===== src/rtl/cmac_column_drain.sv =====
// ============================================================================
//  Module      : cmac_column_drain
//  Description : Terminates a CMAC column. Folds the last PE's deferred
//                error product into its partial sum, buffers finished column
//                results in a first-word-fall-through FIFO with a
//                valid/ready output, and keeps saturating statistics on
//                compensated and dropped words.
//  Revision    : 1.0 - initial release
// ============================================================================
`default_nettype none

module cmac_column_drain #(
    parameter int PSUM_W = 24,
    parameter int EP_W   = 16,
    parameter int DEPTH  = 8,
    parameter int CNT_W  = 16
) (
    input  logic                       clk,
    input  logic                       rst,
    input  logic                       in_valid,
    input  logic [PSUM_W-1:0]          partial_sum_in,
    input  logic [EP_W-1:0]            error_product_in,
    input  logic                       error_sig_in,
    output logic                       out_valid,
    input  logic                       out_ready,
    output logic [PSUM_W-1:0]          result_out,
    output logic                       corrected_out,
    output logic [$clog2(DEPTH):0]     fifo_count,
    output logic [CNT_W-1:0]           err_count,
    output logic [CNT_W-1:0]           drop_count,
    output logic                       overflow,
    input  logic                       clr_stats
);

    localparam int AW = $clog2(DEPTH);
    localparam int CW = AW + 1;
    localparam logic [CW-1:0]    C_DEPTH    = CW'(DEPTH);
    localparam logic [CW-1:0]    C_CNT_ONE  = CW'(1);
    localparam logic [AW-1:0]    C_PTR_ONE  = AW'(1);
    localparam logic [CNT_W-1:0] C_STAT_ONE = CNT_W'(1);
    localparam logic [CNT_W-1:0] C_STAT_MAX = {CNT_W{1'b1}};

    // Stage 1 capture registers
    logic                r_s1_valid;
    logic [PSUM_W-1:0]   r_s1_psum;
    logic [EP_W-1:0]     r_s1_ep;
    logic                r_s1_err;

    // FIFO storage and bookkeeping
    logic [PSUM_W-1:0]   r_mem_data [DEPTH];
    logic                r_mem_corr [DEPTH];
    logic [AW-1:0]       r_wptr;
    logic [AW-1:0]       r_rptr;
    logic [CW-1:0]       r_count;

    logic [CNT_W-1:0]    r_err_count;
    logic [CNT_W-1:0]    r_drop_count;
    logic                r_overflow;

    logic [PSUM_W-1:0]   w_sum;
    logic                w_corr;
    logic                w_pop;
    logic                w_push_ok;
    logic                w_drop;

    // Stage 2: fold the deferred product in (wrapping add) and flag compensation
    always_comb begin
        w_sum     = r_s1_psum + PSUM_W'(r_s1_ep);
        w_corr    = r_s1_err | (r_s1_ep != '0);
        w_pop     = out_valid & out_ready;
        // A full FIFO still takes the word when the head leaves this cycle
        w_push_ok = r_s1_valid & ((r_count < C_DEPTH) | w_pop);
        w_drop    = r_s1_valid & ~w_push_ok;
    end

    // Stage 1: capture the column word; data holds when nothing arrives
    always_ff @(posedge clk or posedge rst) begin
        if (rst) begin
            r_s1_valid <= 1'b0;
            r_s1_psum  <= '0;
            r_s1_ep    <= '0;
            r_s1_err   <= 1'b0;
        end else begin
            r_s1_valid <= in_valid;
            if (in_valid) begin
                r_s1_psum <= partial_sum_in;
                r_s1_ep   <= error_product_in;
                r_s1_err  <= error_sig_in;
            end
        end
    end

    // FIFO storage write; contents need no reset since pointers gate visibility
    always_ff @(posedge clk) begin
        if (w_push_ok) begin
            r_mem_data[r_wptr] <= w_sum;
            r_mem_corr[r_wptr] <= w_corr;
        end
    end

    // FIFO pointers and occupancy; simultaneous push and pop leave count unchanged
    always_ff @(posedge clk or posedge rst) begin
        if (rst) begin
            r_wptr  <= '0;
            r_rptr  <= '0;
            r_count <= '0;
        end else begin
            if (w_push_ok) begin
                r_wptr <= r_wptr + C_PTR_ONE;
            end
            if (w_pop) begin
                r_rptr <= r_rptr + C_PTR_ONE;
            end
            if (w_push_ok && !w_pop) begin
                r_count <= r_count + C_CNT_ONE;
            end else if (w_pop && !w_push_ok) begin
                r_count <= r_count - C_CNT_ONE;
            end
        end
    end

    // Saturating statistics; a clear takes priority over any same-cycle event
    always_ff @(posedge clk or posedge rst) begin
        if (rst) begin
            r_err_count  <= '0;
            r_drop_count <= '0;
            r_overflow   <= 1'b0;
        end else if (clr_stats) begin
            r_err_count  <= '0;
            r_drop_count <= '0;
            r_overflow   <= 1'b0;
        end else begin
            if (r_s1_valid && w_corr && (r_err_count != C_STAT_MAX)) begin
                r_err_count <= r_err_count + C_STAT_ONE;
            end
            if (w_drop) begin
                r_overflow <= 1'b1;
                if (r_drop_count != C_STAT_MAX) begin
                    r_drop_count <= r_drop_count + C_STAT_ONE;
                end
            end
        end
    end

    // Head presentation; zeroed while empty so reset shows clean outputs
    always_comb begin
        out_valid     = (r_count != '0);
        result_out    = out_valid ? r_mem_data[r_rptr] : '0;
        corrected_out = out_valid ? r_mem_corr[r_rptr] : 1'b0;
        fifo_count    = r_count;
        err_count     = r_err_count;
        drop_count    = r_drop_count;
        overflow      = r_overflow;
    end

endmodule

`default_nettype wire


===== config.mk =====
export PLATFORM = asap7
export DESIGN_NAME = cmac_column_drain
export DESIGN_NICKNAME = d
export VERILOG_FILES = /design/src/rtl/cmac_column_drain.sv
export SDC_FILE = /design/constraint.sdc
export NUM_CORES = 1
export LEC_CHECK = 0
export BUFFER_PORTS_ARGS = -buffer_cell BUFx3_ASAP7_75t_R
export CAP_MARGIN = 30
export CORE_MARGIN = 1.5
export CORE_UTILIZATION = 47
export CORNER = TC
export DETAILED_ROUTE_END_ITERATION = 6
export PLACE_DENSITY_LB_ADDON = 0.2
export SYNTH_ARGS = -nofsm -noshare
export SYNTH_HDL_FRONTEND = slang
export SYNTH_SLANG_ARGS = --single-unit

===== constraint.sdc =====
# times in ps, capacitances in fF
create_clock -name clk -period 970 [get_ports clk]
set_input_delay 145.5 -clock clk [delete_from_list [all_inputs] [get_ports clk]]
set_output_delay 145.5 -clock clk [all_outputs]
set_load 0.5 [all_outputs]

==> results.cfg, run 1 <==
[run_status]
status = complete, but fails checks
violations = max-slew violations

[floorplan]
die_w_um = 26.1
fp.dieH_um = 26.1
io_pins = 109
die_area_um2 = 681
start_util = 0.474
core_um2 = 529
num_rows = 85

[synth]
synth-async-reset-ratio = 0.298
ys_seq_elements = 285
yosysMostFrequentCell = NAND2x1
netlist_top_cells_count = 296 x NAND2x1, 200 x DFFHQNx1, 172 x INVx1
syn_area_um2 = 251
synthCells = 1917
avgSynthCellArea_um2 = 0.131
synth_warnings = 1
synth_top_cell_by_area = DFFHQNx1
synth_top_area_frac = 0.233
yosysUniqueCellTypes = 54
ys_seq_area_frac = 0.361
synth_ff_type = DFFHQNx1
netlist_top_cells_area = DFFHQNx1 23%, DFFASRHQNx1 13%, NAND2x1 10%

[clock_tree]
cts_tree = built
clock_path_buffers = 3
clk_pin_slew_ps = 19
cts_root_buf = BUFx8
htreeDepth = 1
ctsResizeCount = 0
postCtsSetupBuffers = 0
worstSkewPairLatency_ps = 89
cts_sinks = 285
ctsHoldBuffers = 0
cts_made_buffers = 18

[critical_path]
worstPathArrival_ps = 480
worst-setup-path-type = flip-flop to output port
r2r-end = r_mem_data[4][23]$_DFFE_PP_
regToRegSetupSlack_ps = 509
cp_num_buf_inv = 2
cp_data_required_time_ps = 825
reg2reg_depth = 7
start_kind = flip-flop
critPathMaxFanout = 156
cp_slowest_stage_delay_ps = 95
r2r_start = r_s1_valid$_DFF_PP0_
end_kind = output port
path_cells = BUFx10 > OA211x2 > OR3x1 > AND3x1 > BUFx3
cp-startpoint = r_rptr[0]$_DFFE_PP0P_
slowest_stage = OA211x2
cp_top_family = compound AO/OA/AOI/OAI gates

[job]
drv_cap = 0

[sta]
final_max_slew_viol_count = 125
hold_viol = 0
clock.fmax_mhz = 1600
period_needed_ps = 625
rsz0062_at_grt = false
tightest_slew_ps = 388
setup_viol = 0
clock_skew_ps = 8.65
whs_ps = 56.2
period_share = 0.645
slew-limit-headroom = -0.212
fin_tns_setup_ps = 0

[min_path]
hold_path_depth = 1
hold_path.startpoint = in_valid
hp-class = input pin to flip-flop
whs_endpoint = r_s1_valid$_DFF_PP0_

[grt]
grt_max_degree = 157
grt_pass1_wl_mm = 8.60
grt_usage = 0.0978
grt_overflow = 0
grt_pass1_vias = 15561

[placement]
io_buffers = 108
dpl_cell_area_um2 = 256
gp_congestion = 0.566
hpwl_mm = 3.68

[final_layout]
diodes = 0
nets = 2031
design_area_um2 = 264
syn_to_final_growth_pct = 5.22
fillers = 2715
drive_gt1_frac = 0.351

[route]
wl_mm = 5.68
drt-pass1-iter-count = 6
avgRoutedWirePerCell_um = 2.63
vias = 17769
wl_m2_mm = 2.38
drtIter0Drc = 501
drc = 0
m3_length_mm = 2.69
viasPerCell = 8.21
final_antenna_net_count = 0
wl_m4_um = 519

[pwr]
p_per_area_nw_per_um2 = 6770
p_total_mw = 1.79
leakage_nw = 205
ir_drop_uv = 3350
-- routing by layer --
layer | vias to the layer above | part of all wire | track usage
M1 | 6642 | - | -
M2 | 10119 | 0.42 | 0.250
M3 | 922 | 0.47 | 0.191
M4 | 86 | 0.091 | 0.0216
M5 | 0 | 0.017 | 0.0139
M6 | 0 | 0 | 0
M7 | - | 0 | 0
-- power by group --
part	switching [mW]	internal, mW
Combinational	0.379	0.466
Sequential	0.0969	0.560
Clock	0.130	0.153
Total	0.606	1.18
-- through the flow --
stage,worst slack (ps),util,std cells
after floorplan,577,-,2001
after global placement,446,0.484,2132
after detailed placement,443,0.484,2132
after CTS,391,0.498,2163
after global routing,350,0.498,2163
final,345,0.498,2163
-- kinds of logic after synthesis --
group                    synth area share
XOR/XNOR                           0.0349
adder cells (fa/ha/maj)           0.00512
other                            0.000175
AND/OR/NAND/NOR                     0.280
AO/OA/AOI/OAI                       0.231
buffers and inverters              0.0876
flip-flops                          0.361
-- layout by cell type, fill, tap and decap left out, types with 16 or more instances in the layout --
cell type,count
AND2x2,60
AND3x1,66
AND4x1,28
AO21x1,33
AOI221x1,19
BUFx16f,16
BUFx3,121
DFFASRHQNx1,85
DFFHQNx1,200
INVx1,170
NAND2x1,296
NOR2x1,29
OA211x2,149
OA21x2,163
OA31x2,22
OAI21x1,19
OR2x2,56
OR3x1,148
OR4x1,53
TIEHIx1,85
XNOR2x2,36
-- how the worst max path moves through the flow --
stage / depth (start not counted) / endpoint / slack [ps]
3_5_place_dp: 8 / r_mem_data[4][23]$_DFFE_PP_ / 443
5_1_grt: 6 / result_out[3] / 350
2_1_floorplan: 8 / r_mem_data[7][12]$_DFFE_PP_ / 577
4_1_cts: 6 / result_out[3] / 391
6_report: 5 / result_out[5] / 345
3_3_place_gp: 8 / r_mem_data[4][23]$_DFFE_PP_ / 446
-- layout make-up --
class | count | area [um^2] | share of cell area
timing repair buffer | 122 | 10.8 | 0.0409
clock buffer | 25 | 6.90 | 0.0262
clock inverter | 6 | 0.729 | 0.00276
inverter | 173 | 8.00 | 0.0304
multi-input combinational | 1297 | 138 | 0.524
tap | 170 | 4.96 | 0.0188
tie | 85 | 3.72 | 0.0141
sequential | 285 | 90.5 | 0.343
-- flip-flops by register name (all words and copies together) (netlist names) --
signal and count:
r_mem_data 192, drop_count 16, r_s1_valid 1, r_wptr 3, r_rptr 3, r_s1_err 1, r_s1_ep 16, err_count 16
r_mem_corr 8, fifo_count 4, r_s1_psum 24, overflow 1
(Power assumes the default switching activity.)
==> inputs of run 2 (changes only) <==
Clock period 970 ps to 560 ps, I/O delays scaled along.
==> run 2 against run 1 <==
  * Sequential share of layout area shrank 0.30 points
  * Clock skew grew 3.6 ps
  * Via count shrank 0.20%
  * Clock-buffer cell count is the same
  * Global-route usage shrank 0.085 points
  * Worst setup slack lost 280 ps
  * Non-clock buffer count grew 16
  * Cell area grew 0.89%
  * First-iteration DRC count shrank 36%
  * Largest cell class unchanged
  * Sequential power grew 72%
  * The flow now finishes without violations
  * Register-to-register slack lost 370 ps
  * Die area is the same
==> results.cfg, run 2 (synthesized netlist as in run 1, its figures left out) <==
[critical_path]
slowest_stage = DFFASRHQNx1
cp_num_buf_inv = 2
cp_slowest_stage_delay_ps = 94
critPathMaxFanout = 57
start_kind = flip-flop
worst-setup-path-type = flip-flop to output port
reg2reg_depth = 8
path_cells = BUFx6f > NAND2x1 > OA211x2 > OR3x1 > OA211x2 > BUFx3
cp.depth = 6
cpMostUsedCell = OA211x2
cp_data_required_time_ps = 476
worstPathArrival_ps = 411
cp_top_family = flip-flops
end_kind = output port

[sta]
hold_viol = 0
slew-limit-headroom = 0.388
rsz0062_at_grt = false
setup_viol = 0
whs_ps = 3.88
final_max_slew_viol_count = 0
fin_tns_setup_ps = 0
period_needed_ps = 495
period_share = 0.884
clock_skew_ps = 12.2
clock.fmax_mhz = 2020
tightest_slew_ps = 196

[placement]
gp_congestion = 0.563
dp.cells = 2147
hpwl_mm = 3.78
io_buffers = 108

[final_layout]
drive_gt1_frac = 0.356
fillers = 2717
fin_cells = 2180
syn_to_final_growth_pct = 6.16
regMostFlops = r_mem_data
final_cell_mix = 296 x NAND2x1, 200 x DFFHQNx1, 170 x INVx1
diodes = 0
largest_register_ffs = 192
multi_input_area_um2 = 138
utilization = 0.503
seq_area_um2 = 90.5
reg_top3 = r_mem_data: 192 flops, r_s1_psum: 24 flops
final_common_cell = NAND2x1
nets = 2047

[clock_tree]
cts_root_buf = BUFx8
cts_made_buffers = 18
cts_tree = built
cts_sinks = 285
htreeDepth = 1
postCtsSetupBuffers = 0
ctsResizeCount = 0
worstSkewPairLatency_ps = 94
clock_path_buffers = 3
clk_pin_slew_ps = 17

[floorplan]
fp.dieH_um = 26.1
die_w_um = 26.1
start_util = 0.474
core_um2 = 529
die_area_um2 = 681
num_rows = 85
io_pins = 109

[pwr]
p_total_mw = 3.12
leakage_nw = 209
p_per_area_nw_per_um2 = 11700
ir_drop_uv = 4590

[route]
final_antenna_net_count = 0
avgRoutedWirePerCell_um = 2.59
m3_length_mm = 2.66
wl_m4_um = 551
vias = 17733
wl_mm = 5.65
wl_m2_mm = 2.34
drc = 0
viasPerCell = 8.13
drt-pass1-iter-count = 4
drtIter0Drc = 320

[grt]
grt_max_degree = 63
grt_overflow = 0
grt_pass1_wl_mm = 8.54
grt_pass1_vias = 15334
grt_usage = 0.0970

[job]
drv_cap = 0

[run_status]
status = finished, final reports clean

[min_path]
hp-class = input pin to asynchronous set/reset pin
[run 2: worst register-to-register path, stage by stage, from the launching register on]
cell	delay, ps
DFFASRHQNx1	76
INVx1	25
FAx1	32
MAJx2	36
AOI21x1	29
AO21x1	32
AOI211x1	93
OR4x1	67
AND3x1	18
[run 2: area by class of cell]
class,instances,share of cell area
multi-input cells,1297,0.519
clock inverters,7,0.00340
inverters,173,0.0301
flip-flops and latches,285,0.340
well taps,170,0.0186
repair buffers,138,0.0473
tie cells,85,0.0140
clock buffers,25,0.0273
[run 2: metrics by stage]
step	setup WS, ps	cell area (um^2)
final	65.0	266
after global routing	52.7	266
after CTS	77.1	266
after detailed placement	150	258
after global placement	153	258
after floorplan	202	254
[run 2: repair_timing]
item / 4_1_cts / 5_1_grt
hold buffers: 1 / 0
endpoints found under the hold margin: 1 / 0
endpoints found under the setup margin: 0 / 0
[run 2: path summary, 6_finish.rpt]
kind	start	endpoint	slack, ps
setup reg to reg	r_s1_ep[1]$_DFFE_PP0P_	r_mem_data[6][22]$_DFFE_PP_	140
hold / removal	rst	r_rptr[2]$_DFFE_PP0P_	4
setup / recovery	r_rptr[0]$_DFFE_PP0P_	result_out[3]	65
max in group asynchronous	rst	r_s1_psum[15]$_DFFE_PP0P_	434
hold reg to reg	overflow$_DFFE_PP0P_	overflow$_DFFE_PP0P_	58
min in group clk	in_valid	r_s1_valid$_DFF_PP0_	8
[run 2: report_power, final]
group / switching, mW / total, mW / internal [mW]
Clock: 0.232 / 0.517 / 0.284
Sequential: 0.164 / 1.13 / 0.969
Combinational: 0.664 / 1.47 / 0.808
[run 2: layer usage]
layer  track usage  vias up
M6               0        0
M1               -     6676
M3           0.189     1052
M5          0.0133        2
M2           0.248     9913
M7               0        -
M4          0.0220       90
==> inputs of run 3 (changes only) <==
Settings changed: ABC_AREA set to 1.
==> run 3 against run 2 <==
  * Die area down 10%
  * Wire length shrank 18%
  * Synthesized cell count decreased by 13%
  * Flip-flop and latch count stayed put
  * Cell area decreased by 10%
  * Cell count decreased by 10%
  * Worst setup slack got worse by 7.3 ps
==> results.cfg, run 3 <==
[route]
viasPerCell = 7.52
final_antenna_net_count = 0
drt-pass1-iter-count = 3
vias = 14674
avgRoutedWirePerCell_um = 2.39
wl_mm = 4.66
drtIter0Drc = 295
drc = 0

[grt]
grt_overflow = 0
grt_pass1_vias = 13394
grt_usage = 0.0898
grt_max_degree = 101
grt_pass1_wl_mm = 7.21

[floorplan]
num_rows = 80
start_util = 0.474
die_area_um2 = 613
io_pins = 109
fp.dieH_um = 24.8
core_um2 = 469
die_w_um = 24.8

[clock_tree]
ctsResizeCount = 0
worstSkewPairLatency_ps = 89
clock_path_buffers = 3
cts_tree = built
clk_pin_slew_ps = 17
cts_root_buf = BUFx8
cts_sinks = 285
ctsHoldBuffers = 0
postCtsSetupBuffers = 0
htreeDepth = 1
cts_made_buffers = 17

[sta]
tightest_slew_ps = 252
slew-limit-headroom = 0.212
final_max_slew_viol_count = 0
period_share = 0.897
setup_viol = 0
whs_ps = 11.3
rsz0062_at_grt = false
period_needed_ps = 502
fin_tns_setup_ps = 0
clock.fmax_mhz = 1990
clock_skew_ps = 9.85
timing.final.ws_setup_ps = 57.6
hold_viol = 0

[critical_path]
start_kind = flip-flop
crit_end = result_out[13]
critPathMaxFanout = 26
end_kind = output port
worstPathArrival_ps = 418
worst-setup-path-type = flip-flop to output port
r2r-end = r_mem_data[4][4]$_DFFE_PP_
reg2reg_depth = 6
regToRegSetupSlack_ps = 127
cp_data_required_time_ps = 476
r2r_start = r_s1_valid$_DFF_PP0_
cp-startpoint = r_rptr[2]$_DFFE_PP0P_

[synth]
netlist_top_cells_area = DFFHQNx1 26%, DFFASRHQNx1 14%, AOI21x1 13%
yosysUniqueCellTypes = 35
netlist_top_cells_count = 316 x AO21x1, 239 x AOI21x1, 200 x DFFHQNx1
avgSynthCellArea_um2 = 0.133
ys_seq_area_frac = 0.407
synth_top_area_frac = 0.262
synth_top_cell_by_area = DFFHQNx1
synth-async-reset-ratio = 0.298
ys_seq_elements = 285
synth_warnings = 1
syn_area_um2 = 222
synth_ff_type = DFFHQNx1
synthCells = 1672
yosysMostFrequentCell = AO21x1

[final_layout]
fin_cells = 1952
final_common_cell = AO21x1
syn_to_final_growth_pct = 7.65
nets = 1831
diodes = 0
largest_register_ffs = 192
final_cell_mix = 316 x AO21x1, 239 x AOI21x1, 200 x DFFHQNx1
reg_top3 = r_mem_data: 192 flops, r_s1_psum: 24 flops
drive_gt1_frac = 0.243
regMostFlops = r_mem_data

[run_status]
status = finished, final reports clean

[pwr]
power_frac_clock = 0.160
combPwrFrac = 0.463
cell_internal_pwr_mw = 1.85
leakage_nw = 185
p_sw_frac = 0.348
seq_power_share = 0.377
p_switching_mw = 0.989
p_per_area_nw_per_um2 = 11900
ir_drop_uv = 6810

[placement]
hpwl_mm = 3.04
gp_congestion = 0.544
dp.cells = 1923
dp_slack_ps = 128
io_buffers = 108

[job]
drv_cap = 0

[min_path]
hp-class = input pin to flip-flop
hold_path_depth = 2
==> run 3: cell types whose count changed in the layout (fill, tap and decap cells not counted), moves of 55 or more <==
cell     before  now
NAND2x1     296   73
INVx1       170   98
OR3x1       148    4
OR2x2        56    1
AOI21x1      13  239
OA21x2      163   12
NOR2x1       29  121
OA211x2     149    1
AO21x1       33  316
AND2x2       60  187
==> run 3: worst max-delay path: stages (launching register included) <==
cell and delay, ps:
DFFASRHQNx1 56, BUFx3 47, INVx1 131, AO21x1 45
AOI21x1 16, BUFx3 28
==> run 3: per-layer routing <==
layer	wire length, um	part of all wire	track usage
M3	2250	0.48	0.181
M7	0	0	0
M2	1940	0.42	0.221
M5	81	0.017	0.0125
M4	386	0.083	0.0227
M6	0	0	0
==> run 3: area by class of cell <==
| type | instances | area, um^2 |
|---|---|---|
| Multi-Input combinational cell | 1162 | 118 |
| Inverter | 106 | 4.87 |
| Tie cell | 85 | 3.72 |
| Clock buffer | 23 | 6.12 |
| Fill cell | 2445 | 230 |
| Timing Repair Buffer | 125 | 11.1 |
| Clock inverter | 6 | 0.525 |
| Tap cell | 160 | 4.67 |
| Sequential cell | 285 | 90.5 |
==> run 3: how the worst min path moves through the flow <==
stage                                start                           to  slack, ps
6_report              error_product_in[13]      r_s1_ep[13]$_DFFE_PP0P_         11
5_1_grt                error_product_in[3]       r_s1_ep[3]$_DFFE_PP0P_          5
4_1_cts               error_product_in[13]      r_s1_ep[13]$_DFFE_PP0P_          9
3_5_place_dp    r_mem_data[7][2]$_DFFE_PP_   r_mem_data[7][2]$_DFFE_PP_         51
3_3_place_gp    r_mem_data[3][2]$_DFFE_PP_   r_mem_data[3][2]$_DFFE_PP_         51
2_1_floorplan  r_mem_data[3][13]$_DFFE_PP_  r_mem_data[3][13]$_DFFE_PP_         49
==> run 3: kinds of logic (layout without fill, tap and decap cells) <==
family,after synthesis,after routing,synth area share
compound gates,637,637,0.292
simple gates,461,461,0.191
flops,285,285,0.407
buf+inv,224,260,0.0625
xor+xnor,60,60,0.0433
fa+ha+maj,4,4,0.00334
other cells,1,85,0.000197
==> run 3: power groups by stage <==
stage / sequential (mW) / combinational, mW / clock [mW]
2_1_floorplan: 1.07 / 1.12 / 0
3_3_place_gp: 1.09 / 1.31 / 0
3_5_place_dp: 1.09 / 1.32 / 0
4_1_cts: 1.07 / 1.32 / 0.456
5_1_grt: 1.08 / 1.39 / 0.474
6_report: 1.07 / 1.32 / 0.453
==> run 3: stage by stage <==
step	utilization	total power, mW	instance area (um^2)
floorplan	-	2.19	226
global placement	0.496	2.40	233
detailed placement	0.496	2.41	233
CTS	0.511	2.85	239
global route	0.511	2.94	239
finish	0.511	2.84	239
